--- config.mk ---
export PLATFORM = asap7
export DESIGN_NAME = adc_sram_writer
export DESIGN_NICKNAME = d
export VERILOG_FILES = /design/src/rtl/adc_sram_writer.sv
export SDC_FILE = /design/constraint.sdc
export NUM_CORES = 1
export LEC_CHECK = 0
export BUFFER_PORTS_ARGS = -buffer_cell BUFx4_ASAP7_75t_R
export CAP_MARGIN = 10
export CORE_AREA = 1 1 16.5 16.7
export CORNER = WC
export CTS_CLUSTER_DIAMETER = 40
export CTS_CLUSTER_SIZE = 10
export DETAILED_ROUTE_END_ITERATION = 8
export DIE_AREA = 0 0 17.5 17.7
export PLACE_DENSITY_LB_ADDON = 0.1
export SLEW_MARGIN = 10
export SYNTH_ARGS = -nofsm -noshare
export SYNTH_HDL_FRONTEND = slang
export SYNTH_SLANG_ARGS = --single-unit
--- constraint.sdc ---
# times in ps, capacitances in fF
create_clock -name clk -period 480 [get_ports clk]
set_input_delay 24 -clock clk [delete_from_list [all_inputs] [get_ports clk]]
set_output_delay 24 -clock clk [all_outputs]
set_load 0.5 [all_outputs]
--- src/rtl/adc_sram_writer.sv ---
// ---------------------------------------------------------------------------
// adc_sram_writer
//
// Downstream stage of the LVDS ADC front end. Captured samples arrive as data
// plus active-low cs/oe/we strobes, are queued in a small FIFO and written to
// an external asynchronous SRAM used as a circular sample buffer. A single-word
// host readback port shares the SRAM; writes always win arbitration.
//
// Build option: define SRAM_PARITY_EN to store an even-parity bit above each
// sample (SRAM word = {^data, data}) and check it on readback. Without it the
// SRAM word is just the sample and rd_parity_err stays 0.
//
// Ports
//   clk, reset          clock, asynchronous active-high reset
//   in_data, in_*_n     sample and active-low strobes from the ADC stage
//   enable              1 = accept samples
//   clr_status          pulse, clears overflow / wrapped
//   rd_req, rd_addr     readback request pulse and address
//   rd_busy, rd_valid   readback pending / 1-cycle data-valid pulse
//   rd_data             readback data, held until the next read completes
//   rd_parity_err       parity mismatch, qualified by rd_valid
//   wr_ptr              next SRAM write address
//   fifo_level          FIFO occupancy
//   overflow, wrapped   sticky status flags
//   sram_*              SRAM address, data bus halves and active-low strobes
// ---------------------------------------------------------------------------
module adc_sram_writer #(
    parameter int DATA_WIDTH = 8,
    parameter int ADDR_WIDTH = 16,
    parameter int FIFO_DEPTH = 4,
    parameter int WR_WAIT    = 2,
    parameter int RD_WAIT    = 2,
    localparam int LW = $clog2(FIFO_DEPTH) + 1,
`ifdef SRAM_PARITY_EN
    localparam int SW = DATA_WIDTH + 1
`else
    localparam int SW = DATA_WIDTH
`endif
) (
    input  logic                  clk,
    input  logic                  reset,
    input  logic [DATA_WIDTH-1:0] in_data,
    input  logic                  in_cs_n,
    input  logic                  in_oe_n,
    input  logic                  in_we_n,
    input  logic                  enable,
    input  logic                  clr_status,
    input  logic                  rd_req,
    input  logic [ADDR_WIDTH-1:0] rd_addr,
    output logic                  rd_busy,
    output logic                  rd_valid,
    output logic [DATA_WIDTH-1:0] rd_data,
    output logic                  rd_parity_err,
    output logic [ADDR_WIDTH-1:0] wr_ptr,
    output logic [LW-1:0]         fifo_level,
    output logic                  overflow,
    output logic                  wrapped,
    output logic [ADDR_WIDTH-1:0] sram_addr,
    output logic [SW-1:0]         sram_dq_out,
    output logic                  sram_dq_oe,
    input  logic [SW-1:0]         sram_dq_in,
    output logic                  sram_ce_n,
    output logic                  sram_we_n,
    output logic                  sram_oe_n
);

    localparam int PW   = $clog2(FIFO_DEPTH);
    localparam int MAXW = (WR_WAIT > RD_WAIT) ? WR_WAIT : RD_WAIT;
    localparam int CW   = $clog2(MAXW + 1);

    typedef enum logic [2:0] {
        ST_IDLE, ST_WR_SETUP, ST_WR_PULSE, ST_WR_HOLD,
        ST_RD_SETUP, ST_RD_WAIT, ST_RD_DONE
    } state_t;

    state_t                  state;
    logic [CW-1:0]           wait_cnt;
    logic [ADDR_WIDTH-1:0]   rd_addr_q;

    logic [DATA_WIDTH-1:0]   fifo_mem [FIFO_DEPTH];
    logic [PW-1:0]           head_idx;
    logic [PW-1:0]           tail_idx;
    logic                    sample_valid;
    logic                    fifo_full;
    logic                    fifo_empty;
    logic                    push;
    logic                    pop;
    logic                    drop;

    function automatic logic [SW-1:0] sram_word(input logic [DATA_WIDTH-1:0] d);
`ifdef SRAM_PARITY_EN
        return {^d, d};
`else
        return d;
`endif
    endfunction

    assign sample_valid = !in_cs_n && !in_oe_n && in_we_n && enable;
    assign fifo_full    = (fifo_level == LW'(FIFO_DEPTH));
    assign fifo_empty   = (fifo_level == '0);
    // The head entry leaves the FIFO in the write hold cycle, so a full FIFO
    // can still take a sample arriving in that same cycle.
    assign pop          = (state == ST_WR_HOLD);
    assign push         = sample_valid && (!fifo_full || pop);
    assign drop         = sample_valid && fifo_full && !pop;

    // FIFO storage carries no reset; occupancy is tracked by the pointers.
    always_ff @(posedge clk) begin
        if (push)
            fifo_mem[tail_idx] <= in_data;
    end

    always_ff @(posedge clk or posedge reset) begin
        if (reset) begin
            head_idx   <= '0;
            tail_idx   <= '0;
            fifo_level <= '0;
        end else begin
            if (push)
                tail_idx <= tail_idx + PW'(1);
            if (pop)
                head_idx <= head_idx + PW'(1);
            case ({push, pop})
                2'b10:   fifo_level <= fifo_level + LW'(1);
                2'b01:   fifo_level <= fifo_level - LW'(1);
                default: fifo_level <= fifo_level;
            endcase
        end
    end

    // SRAM sequencer. Strobes are registered, so each transition loads the
    // strobe values of the state being entered.
    always_ff @(posedge clk or posedge reset) begin
        if (reset) begin
            state         <= ST_IDLE;
            wait_cnt      <= '0;
            sram_addr     <= '0;
            sram_dq_out   <= '0;
            sram_dq_oe    <= 1'b0;
            sram_ce_n     <= 1'b1;
            sram_we_n     <= 1'b1;
            sram_oe_n     <= 1'b1;
            wr_ptr        <= '0;
            overflow      <= 1'b0;
            wrapped       <= 1'b0;
            rd_busy       <= 1'b0;
            rd_addr_q     <= '0;
            rd_valid      <= 1'b0;
            rd_data       <= '0;
            rd_parity_err <= 1'b0;
        end else begin
            rd_valid <= 1'b0;

            if (rd_req && !rd_busy) begin
                rd_busy   <= 1'b1;
                rd_addr_q <= rd_addr;
            end

            // Sets below are placed after the clear so a coincident event wins.
            if (clr_status) begin
                overflow <= 1'b0;
                wrapped  <= 1'b0;
            end
            if (drop)
                overflow <= 1'b1;

            case (state)
                ST_IDLE: begin
                    if (!fifo_empty) begin
                        state       <= ST_WR_SETUP;
                        sram_addr   <= wr_ptr;
                        sram_dq_out <= sram_word(fifo_mem[head_idx]);
                        sram_dq_oe  <= 1'b1;
                        sram_ce_n   <= 1'b0;
                    end else if (rd_busy) begin
                        state     <= ST_RD_SETUP;
                        sram_addr <= rd_addr_q;
                        sram_ce_n <= 1'b0;
                        sram_oe_n <= 1'b0;
                    end
                end
                ST_WR_SETUP: begin
                    state     <= ST_WR_PULSE;
                    sram_we_n <= 1'b0;
                    wait_cnt  <= CW'(WR_WAIT - 1);
                end
                ST_WR_PULSE: begin
                    if (wait_cnt == '0) begin
                        state     <= ST_WR_HOLD;
                        sram_we_n <= 1'b1;
                    end else begin
                        wait_cnt <= wait_cnt - CW'(1);
                    end
                end
                ST_WR_HOLD: begin
                    state      <= ST_IDLE;
                    sram_ce_n  <= 1'b1;
                    sram_dq_oe <= 1'b0;
                    wr_ptr     <= wr_ptr + ADDR_WIDTH'(1);
                    if (&wr_ptr)
                        wrapped <= 1'b1;
                end
                ST_RD_SETUP: begin
                    state    <= ST_RD_WAIT;
                    wait_cnt <= CW'(RD_WAIT - 1);
                end
                ST_RD_WAIT: begin
                    if (wait_cnt == '0) begin
                        state     <= ST_RD_DONE;
                        sram_ce_n <= 1'b1;
                        sram_oe_n <= 1'b1;
                        rd_valid  <= 1'b1;
                        rd_data   <= sram_dq_in[DATA_WIDTH-1:0];
`ifdef SRAM_PARITY_EN
                        rd_parity_err <= (sram_dq_in[SW-1] != ^sram_dq_in[DATA_WIDTH-1:0]);
`else
                        rd_parity_err <= 1'b0;
`endif
                    end else begin
                        wait_cnt <= wait_cnt - CW'(1);
                    end
                end
                ST_RD_DONE: begin
                    state   <= ST_IDLE;
                    rd_busy <= 1'b0;
                end
                default: begin
                    state      <= ST_IDLE;
                    sram_ce_n  <= 1'b1;
                    sram_we_n  <= 1'b1;
                    sram_oe_n  <= 1'b1;
                    sram_dq_oe <= 1'b0;
                end
            endcase
        end
    end

endmodule
## Yosys cells after proc, flatten, opt, wreduce, memory -nomap -nowiden

Memory sizes are Yosys's and may differ from the RTL's. A register that Yosys moved wholly into a read port is not among the register bits.
Index checks and enable logic that the tools add are counted.

- Add/subtract/negate cells: 6
- Equal/unequal tests: 17
- Multiplexer cells: 30
- Bitwise operators: 5
- Reduce and logical (&&, ||, !) cells: 36

Operators by type and width:

| cell | count |
|---|---|
| two-way mux 16 bit | 2 |
| adder 16 x 1 -> 16 bit, second input constant | 1 |
| two-way mux 1 bit | 16 |
| AND reduction 16 bit | 1 |
| one-hot mux 3 bit (5 select lines) | 1 |
| OR reduction 5 bit | 3 |
| != test 2 bit, second input constant | 7 |
| equality test 3 bit, second input constant | 4 |
| two-way mux 3 bit | 4 |
| AND reduction 2 bit | 6 |
| one-hot mux 1 bit (3 select lines) | 3 |
| nonzero test 2 bit | 4 |
| logical AND 1 bit | 7 |
| equality test 3 x 2 -> 1 bit, second input constant | 2 |
| logical NOT 3 bit | 2 |
| one-hot mux 3 bit (2 select lines) | 1 |
| AND reduction 3 bit | 2 |
| logical NOT 1 bit | 5 |
| inverter 1 bit | 5 |
| adder 2 x 1 -> 2 bit, second input constant | 2 |
| one-hot mux 2 bit (2 select lines) | 1 |
| AND reduction 4 bit | 1 |
| OR reduction 2 bit | 2 |
| OR reduction 4 bit | 1 |
| 11 further kinds | 11 |

- Register bits: 76
- Bits in writable memories: 32
- Input bits: 40
- Output and inout bits: 60
- Logic and storage cells: 112
- Memories: 1

Memory list:

| name | depth | bits a word | rd ports | clocked after Yosys merged registers in | wr ports | RTL line | RTL |
|---|---|---|---|---|---|---|---|
| fifo_mem | 4 | 8 | 1 | 1 | 1 | 80 | `logic [DATA_WIDTH-1:0] fifo_mem [FIFO_DEPTH];` |

## Logic depth before layout (Yosys ltp)

Gate-level depths: netlist of the first run.

- Word-level depth: 7
- Mapped depth: 7
- Gate-level depth less buffers: 4

## Worst setup path before layout of the first run

No wires, ideal clock.

- Kind: reg2reg
- Start: register state[0]
- End: register wrapped
- Setup time: 39.4 ps
- Arrival time: 361.4 ps
- Required time: 440.6 ps
- Slack: 79.3 ps
- Cell stages (with the launch flop): 5
- Clock period less this slack: 400.7 ps
- Path through: DFFASRHQNx1 > OR2x2 > OR4x1 > OR5x1 > OAI22x1

- Longest elaborated chain between the ends: 2

RTL lines:

| item | RTL line | RTL |
|---|---|---|
| start, declared | 76 | `state_t state;` |
| start signal, assigned | 135 | `state <= ST_IDLE;` |
| start signal, assigned | 170 | `state <= ST_WR_SETUP;` |
| start signal, assigned | 176 | `state <= ST_RD_SETUP;` |
| equality test 3 x 2 -> 1 bit | 167 | `case (state)` |
| two-way mux 1 bit | 167 |  |
| end signal, assigned | 145 | `wrapped <= 1'b0;` |
| end signal, assigned | 162 | `wrapped <= 1'b0;` |
| end signal, assigned | 201 | `wrapped <= 1'b1;` |
| end, declared | 57 | `output logic wrapped,` |

No other way between the ends.
A chain may end at the register's enable or synchronous reset.

## Worst setup path in the final report of the first run

- Start: register state[1]
- End: register wr_ptr[15]

- Longest elaborated chain between the ends: 1

RTL lines:

| item | RTL line | RTL |
|---|---|---|
| equality test 3 x 2 -> 1 bit | 167 |  |
| end signal, assigned | 199 | `wr_ptr <= wr_ptr + ADDR_WIDTH'(1);` |
| end, declared | 54 | `output logic [ADDR_WIDTH-1:0] wr_ptr,` |

No other way between the ends.

==> results.sh, run 1 <==
export IMPL_max_clock_freq_mhz=2270
export IMPL_worstSetupPathType="flip-flop to flip-flop"
export IMPL_synth_compound_area_share_pct=17.9
export IMPL_crit_slowest_cell="DFFASRHQNx1"
export IMPL_first_pass_iters=3
export IMPL_fp_coreArea_um2=238
export IMPL_cts_resized_gates=0
export IMPL_die_area_um2=310
export IMPL_crit_buf_inv=0
export IMPL_rrSetupSlack_ps=39
export IMPL_grt_max_degree=58
export IMPL_hold_violations=0
export IMPL_via_per_inst=6.26
export IMPL_ctsHtreeMaxLevel=4
export IMPL_ys_flop_type="DFFASRHQNx1"
export IMPL_max_cap_violations=0
export IMPL_dp_worst_setup_slack_ps=45.3
export IMPL_worst_pin_slew_ps=205
export IMPL_gp_congestion=0.558
export IMPL_initial_core_util_pct=34.6
export IMPL_rr_worst_depth=4
export IMPL_critical_path_arrival_ps=529
export IMPL_die_width_um=17.5
export IMPL_maxSlewHeadroom_pct=35.9
export IMPL_fp_row_count=57
export IMPL_endpoint_kind="flip-flop"
export IMPL_post_route_min_period_ps=441
export IMPL_dp_cells=874
export IMPL_clk_path_buf_depth=2
export IMPL_postRouteAntennaNets=0
export IMPL_ir_drop_uv=3530
export IMPL_synth_xor_area_share_pct=3.76
export IMPL_ys_seq_area_share_pct=50.1
export IMPL_io_pins=100
export IMPL_finalNetCount=909
export IMPL_power_w=0.00124
export IMPL_setup_viol=0
export IMPL_syn_avg_cell_area_um2=0.138
export IMPL_p_per_area_nw_per_um2=11300
export IMPL_yosys_area_share_simple_pct=19.5
export IMPL_setup_tns_ps=0
export IMPL_crit_top_cell="OR4x1"
export IMPL_clk_latency_ps=123
export IMPL_timing_rr_end="wr_ptr[15]"
export IMPL_die_h_um=17.7
export IMPL_hpwlAfterDp_um=1300
export IMPL_r2r_start="state[1]"
export IMPL_synth_comb_area_leader="simple AND/OR/NAND/NOR gates"
export IMPL_cp_data_required_time_ps=568
export IMPL_syn_to_final_growth_pct=33.6
export IMPL_cts_root_buf="BUFx4"
export IMPL_startpoint_type="flip-flop"
export IMPL_syn_inst=594
export IMPL_wl_per_cell_um=1.83
export IMPL_gr_total_overflow=0
export IMPL_yosysUniqueCellTypes=33
export IMPL_synthTopCellsByArea="DFFASRHQNx1, DFFHQNx1, OA21x2"
export IMPL_crit_chain="OR2x2 -> OR4x1 -> OR4x1 -> XNOR2x2"
export IMPL_diodes=0
export IMPL_route_detailed_drc=0
export IMPL_slowest_delay_ps=122
export IMPL_first_global_vias=5792
export IMPL_yosysMostFrequentCell="INVx1"
export IMPL_grt_usage_pct=7.26
export IMPL_holdPathStages=5
export IMPL_final_cells=996
export IMPL_yosysTopAreaCellShare_pct=38.7
export IMPL_outcome="finished clean"
export IMPL_hp_class="input port to flip-flop"
export IMPL_cts_setup_buffers=0
export IMPL_clkTransAtPathRegs_ps=21
export IMPL_rsz0062_at_grt="false"
export IMPL_ys_async_sr_fraction_pct=72.4
export IMPL_syn_area_um2=82.2
export IMPL_hold_end="overflow"
export IMPL_drt_iter0_drc=101
export IMPL_cpLargestDelayFamily="simple AND/OR/NAND/NOR gates"
export IMPL_yosys_top_cells_count="INVx1, DFFASRHQNx1, NAND2x1, OA21x2, AO21x1"
export IMPL_finClkSkew_ps=8.33
export IMPL_synth_largest_area_cell="DFFASRHQNx1"
export IMPL_numClockSinks=116
export IMPL_postLayoutSetupSlackWorst_ps=39.4
export IMPL_p_leak_nw=1200
export IMPL_wirelength_um=1830
export IMPL_drv_slew=0
export IMPL_grt_pass1_wl_um=2910
export IMPL_ys_warn_count=1
export IMPL_period_share_pct=91.8
export IMPL_crit_fanout=9
export IMPL_synth_seq_cells=116
export IMPL_num_vias=6238
export IMPL_cts_tree="built"
export IMPL_synthAdderAreaFrac_pct=0.160
export IMPL_hold_start="in_cs_n"
export IMPL_io_buffers=98
export IMPL_final_util_pct=46.2
export IMPL_cts_buffers=17
export IMPL_drive_gt1_share_pct=40.6
-- where the power goes --
part | total (W) | internal (W) | switching (W)
Sequential | 0.000428 | 0.000375 | 0.0000523
Combinational | 0.000569 | 0.000316 | 0.000253
Clock | 0.000244 | 0.000145 | 0.0000991
-- routing by layer --
| layer | vias up | share of wire (%) | GRT usage (%) | wire (µm) |
|---|---|---|---|---|
| M1 | 2413 | - | - | - |
| M2 | 3455 | 45 | 18.9 | 819 |
| M3 | 311 | 44 | 12.6 | 798 |
| M4 | 59 | 8.4 | 2.45 | 153 |
| M5 | 0 | 2.9 | 2.10 | 53 |
| M6 | 0 | 0 | 0 | 0 |
| M7 | - | 0 | 0 | 0 |
-- flip-flops by register name, indices dropped and copies added (netlist names), 2 cells and up --
signal	flops
fifo_mem	32
rd_addr_q	16
sram_addr	16
wr_ptr	16
rd_data	8
sram_dq_out	8
fifo_level	3
state	3
head_idx	2
tail_idx	2
wait_cnt	2
-- worst max-delay path by stage --
stage	startpoint	endpoint	cells after the start
after floorplan	state[0]	wrapped	4
after global placement	state[1]	wr_ptr[12]	4
after detailed placement	state[1]	wrapped	4
after CTS	state[1]	wrapped	4
after global routing	fifo_level[0]	fifo_level[0]	3
final	state[1]	wr_ptr[15]	4
-- area by class of cell --
| type | count | area, µm² |
|---|---|---|
| inverter | 102 | 4.52 |
| fill | 1267 | 128 |
| tie | 85 | 3.72 |
| tap | 114 | 3.32 |
| multi-input combinational | 339 | 33.9 |
| timing repair buffer | 208 | 18.2 |
| clock buffer | 22 | 4.10 |
| sequential | 116 | 41.2 |
| clock inverter | 10 | 0.875 |
-- cell usage in the layout (no fill, tap or decap), types with 2 or more instances in the layout --
master / n
AO21x1: 53
DFFASRHQNx1: 84
OA211x2: 20
INVx1: 100
AND3x1: 39
OR2x2: 12
NOR2x1: 5
BUFx2: 107
OR5x1: 2
OAI21x1: 3
BUFx4: 99
AND2x2: 10
AO32x1: 3
OAI22x1: 2
NAND2x1: 59
OR4x1: 8
AOI21x1: 2
TIEHIx1: 84
AND4x1: 20
AOI211x1: 2
OA21x2: 56
INVx4: 3
BUFx10: 18
INVx3: 4
BUFx3: 2
XNOR2x1: 3
INVx5: 4
DFFHQNx1: 32
BUFx6f: 2
OR3x1: 19
XNOR2x2: 15
-- per-stage QoR --
stage	instance area (µm²)	hold slack, ps
global placement	98.3	52.0
floorplan	85.9	13.6
global route	110	8.64
CTS	110	1.93
finish	110	11.5
detailed placement	98.3	51.1
-- what timing repair did --
action                                 in CTS  in global routing
setup endpoints to repair                   0                  0
hold buffers                               89                  1
endpoints found under the hold margin     115                  1
-- worst min-delay path, delay by kind of cell --
| family | cells | cell delay (ps) |
|---|---|---|
| simple gates | 2 | 61 |
| buf+inv | 2 | 55 |
| compound gates | 1 | 15 |
-- cell families (layout without fill, tap and decap cells) --
group,after synthesis,in the layout
AO/OA/AOI/OAI,143,143
XOR/XNOR,19,19
adder cells (fa/ha/maj),1,1
buffers and inverters,137,342
flip-flops,116,116
other,2,85
AND/OR/NAND/NOR,176,176
(Power assumes the default switching activity.)
==> run 2, diff against run 1 <==
CELL_PAD_IN_SITES_DETAIL_PLACEMENT = 2   (was not set)
CELL_PAD_IN_SITES_GLOBAL_PLACEMENT = 2   (was not set)
CORE_AREA = 1 1 16.7 16.9   (was 1 1 16.5 16.7)
DIE_AREA = 0 0 17.7 17.9   (was 0 0 17.5 17.7)
==> run 2 against run 1 <==
Compared with the run above: clock skew decreased by 0.55 ps; combinational power increased by 2%; sequential power about the same; wire length increased by 18%; count of clock-buffer cells in the layout increased by 8; first-iteration DRC count increased by 52%; non-clock buffer count decreased by 1; critical endpoint is now wrapped.
==> results.sh, run 2 (synthesized netlist as in run 1, its figures left out) <==
export IMPL_hold_start="in_cs_n"
export IMPL_endpoint_kind="flip-flop"
export IMPL_num_vias=6346
export IMPL_outcome="finished clean"
export IMPL_crit_fanout=8
export IMPL_ir_drop_uv=3270
export IMPL_grt_max_degree=63
export IMPL_p_per_area_nw_per_um2=11700
export IMPL_finClkSkew_ps=7.78
export IMPL_numClockSinks=116
export IMPL_final_util_pct=45.3
export IMPL_route_detailed_drc=0
export IMPL_cp_data_required_time_ps=565
export IMPL_max_clock_freq_mhz=2240
export IMPL_top_register="fifo_mem"
export IMPL_setup_viol=0
export IMPL_cts_setup_buffers=0
export IMPL_drt_iter0_drc=154
export IMPL_first_pass_iters=4
export IMPL_fp_coreArea_um2=245
export IMPL_postLayoutSetupSlackWorst_ps=33.9
export IMPL_die_width_um=17.7
export IMPL_clk_path_buf_depth=2
export IMPL_io_buffers=98
export IMPL_largest_reg_flops=32
export IMPL_maxSlewHeadroom_pct=28.6
export IMPL_wl_per_cell_um=2.15
export IMPL_fp_row_count=58
export IMPL_hpwlAfterDp_um=1480
export IMPL_grt_pass1_wl_um=3390
export IMPL_drv_slew=0
export IMPL_hold_violations=0
export IMPL_cpLargestDelayFamily="simple AND/OR/NAND/NOR gates"
export IMPL_finalNetCount=908
export IMPL_postRouteAntennaNets=0
export IMPL_crit_chain="OR2x2 -> OR4x1 -> OR5x1 -> OAI22x1"
export IMPL_crit_slowest_cell="DFFASRHQNx1"
export IMPL_drive_gt1_share_pct=40.5
export IMPL_grt_usage_pct=8.37
export IMPL_worst_pin_slew_ps=229
export IMPL_fill_cells=1587
export IMPL_clkTransAtPathRegs_ps=21
export IMPL_worstSetupPathType="flip-flop to flip-flop"
export IMPL_max_cap_violations=0
export IMPL_die_area_um2=317
export IMPL_cts_buffers=17
export IMPL_via_per_inst=6.37
export IMPL_final_cell_mix="BUFx2, INVx1, BUFx4"
export IMPL_startpoint="state[1]"
export IMPL_crit_buf_inv=0
export IMPL_hp_class="input port to flip-flop"
export IMPL_gr_total_overflow=0
export IMPL_first_global_vias=6320
export IMPL_post_route_min_period_ps=446
export IMPL_syn_to_final_growth_pct=35.1
export IMPL_io_pins=100
export IMPL_startpoint_type="flip-flop"
export IMPL_wirelength_um=2150
export IMPL_slowest_delay_ps=127
export IMPL_critical_path_arrival_ps=531
export IMPL_initial_core_util_pct=33.5
export IMPL_setup_tns_ps=0
export IMPL_r2r_start="state[1]"
export IMPL_ctsHtreeMaxLevel=4
export IMPL_die_h_um=17.9
export IMPL_cts_root_buf="BUFx4"
export IMPL_final_common_cell="BUFx2"
export IMPL_clk_latency_ps=122
export IMPL_dp_worst_setup_slack_ps=36.7
export IMPL_p_leak_nw=1230
export IMPL_diodes=0
export IMPL_period_share_pct=92.9
export IMPL_rsz0062_at_grt="false"
export IMPL_cts_tree="built"
export IMPL_gp_congestion=0.548
## run 2: stage by stage
| step | power [W] | cell area (µm²) | hold slack (ps) | instances |
|---|---|---|---|---|
| after floorplan | 0.000844 | 85.9 | 13.6 | 677 |
| after global placement | 0.000978 | 98.4 | 51.9 | 875 |
| after detailed placement | 0.000990 | 98.4 | 51.2 | 875 |
| after CTS | 0.00131 | 111 | 0.242 | 996 |
| after global routing | 0.00136 | 111 | 14.9 | 997 |
| final | 0.00130 | 111 | 14.9 | 997 |
## run 2: routing by layer
layer / wire, µm / GRT usage [%] / share of wire, % / vias to the layer above
M6: 0 / 0 / 0 / 2
M2: 979 / 20.9 / 46 / 3596
M1: - / - / - / 2411
M7: 0 / 0 / 0 / -
M4: 121 / 2.28 / 5.6 / 60
M3: 993 / 15.8 / 46 / 275
M5: 54 / 2.25 / 2.5 / 2
## run 2: layout make-up
type                       count  area [µm²]  share of cell area (%)
sequential                   116        41.2                    37.1
multi-input combinational    339        33.9                    30.5
timing repair buffer         207        18.2                    16.4
clock buffer                  30        6.01                    5.41
inverter                     102        4.52                    4.07
tie                           85        3.72                    3.35
tap                          116        3.38                    3.05
clock inverter                 2       0.160                   0.144
## run 2: repair_timing
action                    CTS  global route
resized for setup           0             0
hold buffers               89             1
hold endpoints to repair  118             1
## run 2: worst paths after layout
kind / to / slack, ps / cells past startpoint
worst max register to register: wrapped / 34 / 4
worst min-delay path: overflow / 15 / 5
max in group asynchronous: rd_addr_q[5] / 296 / 5
min in group asynchronous: rd_data[7] / 20 / 4
worst max-delay path: wrapped / 34 / 4
worst min register to register: wrapped / 91 / 1
## run 2: where the power goes
part | total, W | internal [W] | switching (W)
Sequential | 0.000429 | 0.000375 | 0.0000537
Clock | 0.000297 | 0.000204 | 0.0000930
Combinational | 0.000578 | 0.000316 | 0.000261
## run 2: worst reg2reg max path: cells and delay by family (launching register included)
kind | cells | stage delay (ps)
simple gates | 3 | 255
flops | 1 | 127
compound gates | 1 | 27
==> run 3, diff against run 2 <==
CORE_AREA = 1 1 17.7 17.9   (was 1 1 16.7 16.9)
DIE_AREA = 0 0 18.7 18.9   (was 0 0 17.7 17.9)
==> run 3 against run 2 <==
Compared with the run above: clock skew increased by 0.92 ps; final cell count increased by 0.70%; die area increased by 12%; register-to-register slack got worse by 9 ps; sequential power about the same; critical endpoint unchanged; maximum frequency decreased by 1.9%; via count decreased by 2.3%.
==> results.sh, run 3 (synthesized netlist as in run 1, its figures left out) <==
export IMPL_largest_reg_flops=32
export IMPL_r2r_start="wr_ptr[5]"
export IMPL_fp_coreArea_um2=278
export IMPL_wl_per_cell_um=2.14
export IMPL_gr_total_overflow=0
export IMPL_outcome="finished clean"
export IMPL_drive_gt1_share_pct=40.5
export IMPL_crit_fanout=6
export IMPL_cp_data_required_time_ps=569
export IMPL_hpwlAfterDp_um=1500
export IMPL_hp_class="input port to flip-flop"
export IMPL_initial_core_util_pct=29.5
export IMPL_ir_drop_uv=4450
export IMPL_final_common_cell="BUFx2"
export IMPL_drv_slew=0
export IMPL_first_global_vias=6441
export IMPL_cts_setup_buffers=0
export IMPL_ctsHtreeMaxLevel=4
export IMPL_grt_max_degree=52
export IMPL_rrSetupSlack_ps=25
export IMPL_die_area_um2=353
export IMPL_postRouteAntennaNets=0
export IMPL_max_cap_violations=0
export IMPL_period_share_pct=94.7
export IMPL_setup_tns_ps=0
export IMPL_gp_congestion=0.540
export IMPL_via_per_inst=6.18
export IMPL_endpoint_kind="flip-flop"
export IMPL_final_cells=1004
export IMPL_dp_cells=881
export IMPL_final_cell_mix="BUFx2, INVx1, BUFx4"
export IMPL_hold_end="overflow"
export IMPL_die_h_um=18.9
export IMPL_io_pins=100
export IMPL_fill_cells=1710
export IMPL_rsz0062_at_grt="false"
export IMPL_p_per_area_nw_per_um2=11500
export IMPL_cts_buffers=17
export IMPL_drt_iter0_drc=152
export IMPL_power_w=0.00129
export IMPL_route_detailed_drc=0
export IMPL_timing_rr_end="wrapped"
export IMPL_post_route_min_period_ps=455
export IMPL_startpoint="wr_ptr[5]"
export IMPL_multi_input_area_um2=33.9
export IMPL_cts_tree="built"
export IMPL_grt_usage_pct=7.59
export IMPL_first_pass_iters=4
export IMPL_final_util_pct=40.2
export IMPL_num_vias=6201
export IMPL_setup_viol=0
export IMPL_die_width_um=18.7
export IMPL_rr_worst_depth=5
export IMPL_clk_latency_ps=124
export IMPL_hold_violations=0
export IMPL_grt_pass1_wl_um=3380
export IMPL_worst_pin_slew_ps=190
export IMPL_numClockSinks=116
export IMPL_maxSlewHeadroom_pct=40.6
export IMPL_diodes=0
export IMPL_finClkSkew_ps=8.70
export IMPL_io_buffers=98
export IMPL_p_leak_nw=1220
export IMPL_wirelength_um=2150
export IMPL_regArea_um2=41.2
export IMPL_critical_path_arrival_ps=544
export IMPL_max_clock_freq_mhz=2200
export IMPL_cts_root_buf="BUFx4"
export IMPL_clk_path_buf_depth=2
export IMPL_top_register="fifo_mem"
export IMPL_fp_row_count=62
export IMPL_hold_start="in_cs_n"
export IMPL_holdPathStages=5
export IMPL_worstSetupPathType="flip-flop to flip-flop"
export IMPL_syn_to_final_growth_pct=36.3
export IMPL_clkTransAtPathRegs_ps=23
export IMPL_finalNetCount=907
export IMPL_startpoint_type="flip-flop"
run 3: changes by cell type in the layout (fill, tap and decap cells not counted), sizes merged:
cell | before | now
CKINVDC | 0 | 5
BUF | 237 | 226
INV | 104 | 109
run 3: critical path, cell delays in order (launching register included):
cell	delay [ps]
DFFASRHQNx1	118
OR3x1	80
OR3x1	69
OR5x1	93
OAI22x1	27
BUFx2	32
run 3: how the worst max path moves through the flow:
| stage | to | slack, ps | cells after the start |
|---|---|---|---|
| after floorplan | wrapped | 79 | 4 |
| after global placement | rd_data[3] | 58 | 5 |
| after detailed placement | fifo_mem[1][3] | 50 | 5 |
| after CTS | wrapped | 27 | 5 |
| after global routing | fifo_level[1] | 12 | 3 |
| final | wrapped | 25 | 5 |
run 3: stage by stage:
step	hold WS (ps)	setup WS (ps)	instance area (µm²)
after floorplan	13.6	79.3	85.9
after global placement	53.0	57.6	98.4
after detailed placement	53.7	49.6	98.4
after CTS	9.35	27.2	112
after global routing	9.66	11.6	112
final	10.6	25.3	112
run 3: area by class of cell:
cell class | instances | share of cell area (%)
inverter | 102 | 4.03
multi-input combinational | 339 | 30.3
sequential | 116 | 36.7
tap | 124 | 3.23
clock buffer | 20 | 4.18
timing repair buffer | 206 | 16.2
tie | 85 | 3.32
clock inverter | 12 | 2.06
run 3: power by group:
group | switching [W] | total, W | internal (W)
clock network | 0.000114 | 0.000291 | 0.000177
logic | 0.000256 | 0.000572 | 0.000315
registers | 0.0000551 | 0.000430 | 0.000375
run 3: routing by layer:
metal  wire (µm)  share of wire [%]  GRT usage (%)  vias to the layer above
M6             0                  0              0                        0
M7             0                  0              0                        -
M5            58                2.7           1.94                        0
M1             -                  -              -                     2409
M3          1120                 52           16.3                      234
M4           123                5.7           2.34                       63
M2           847                 39           16.4                     3495
run 3: repair_timing:
action	in CTS	in global routing
hold buffers	91	0
resized for setup	0	0
endpoints found under the hold margin	109	0
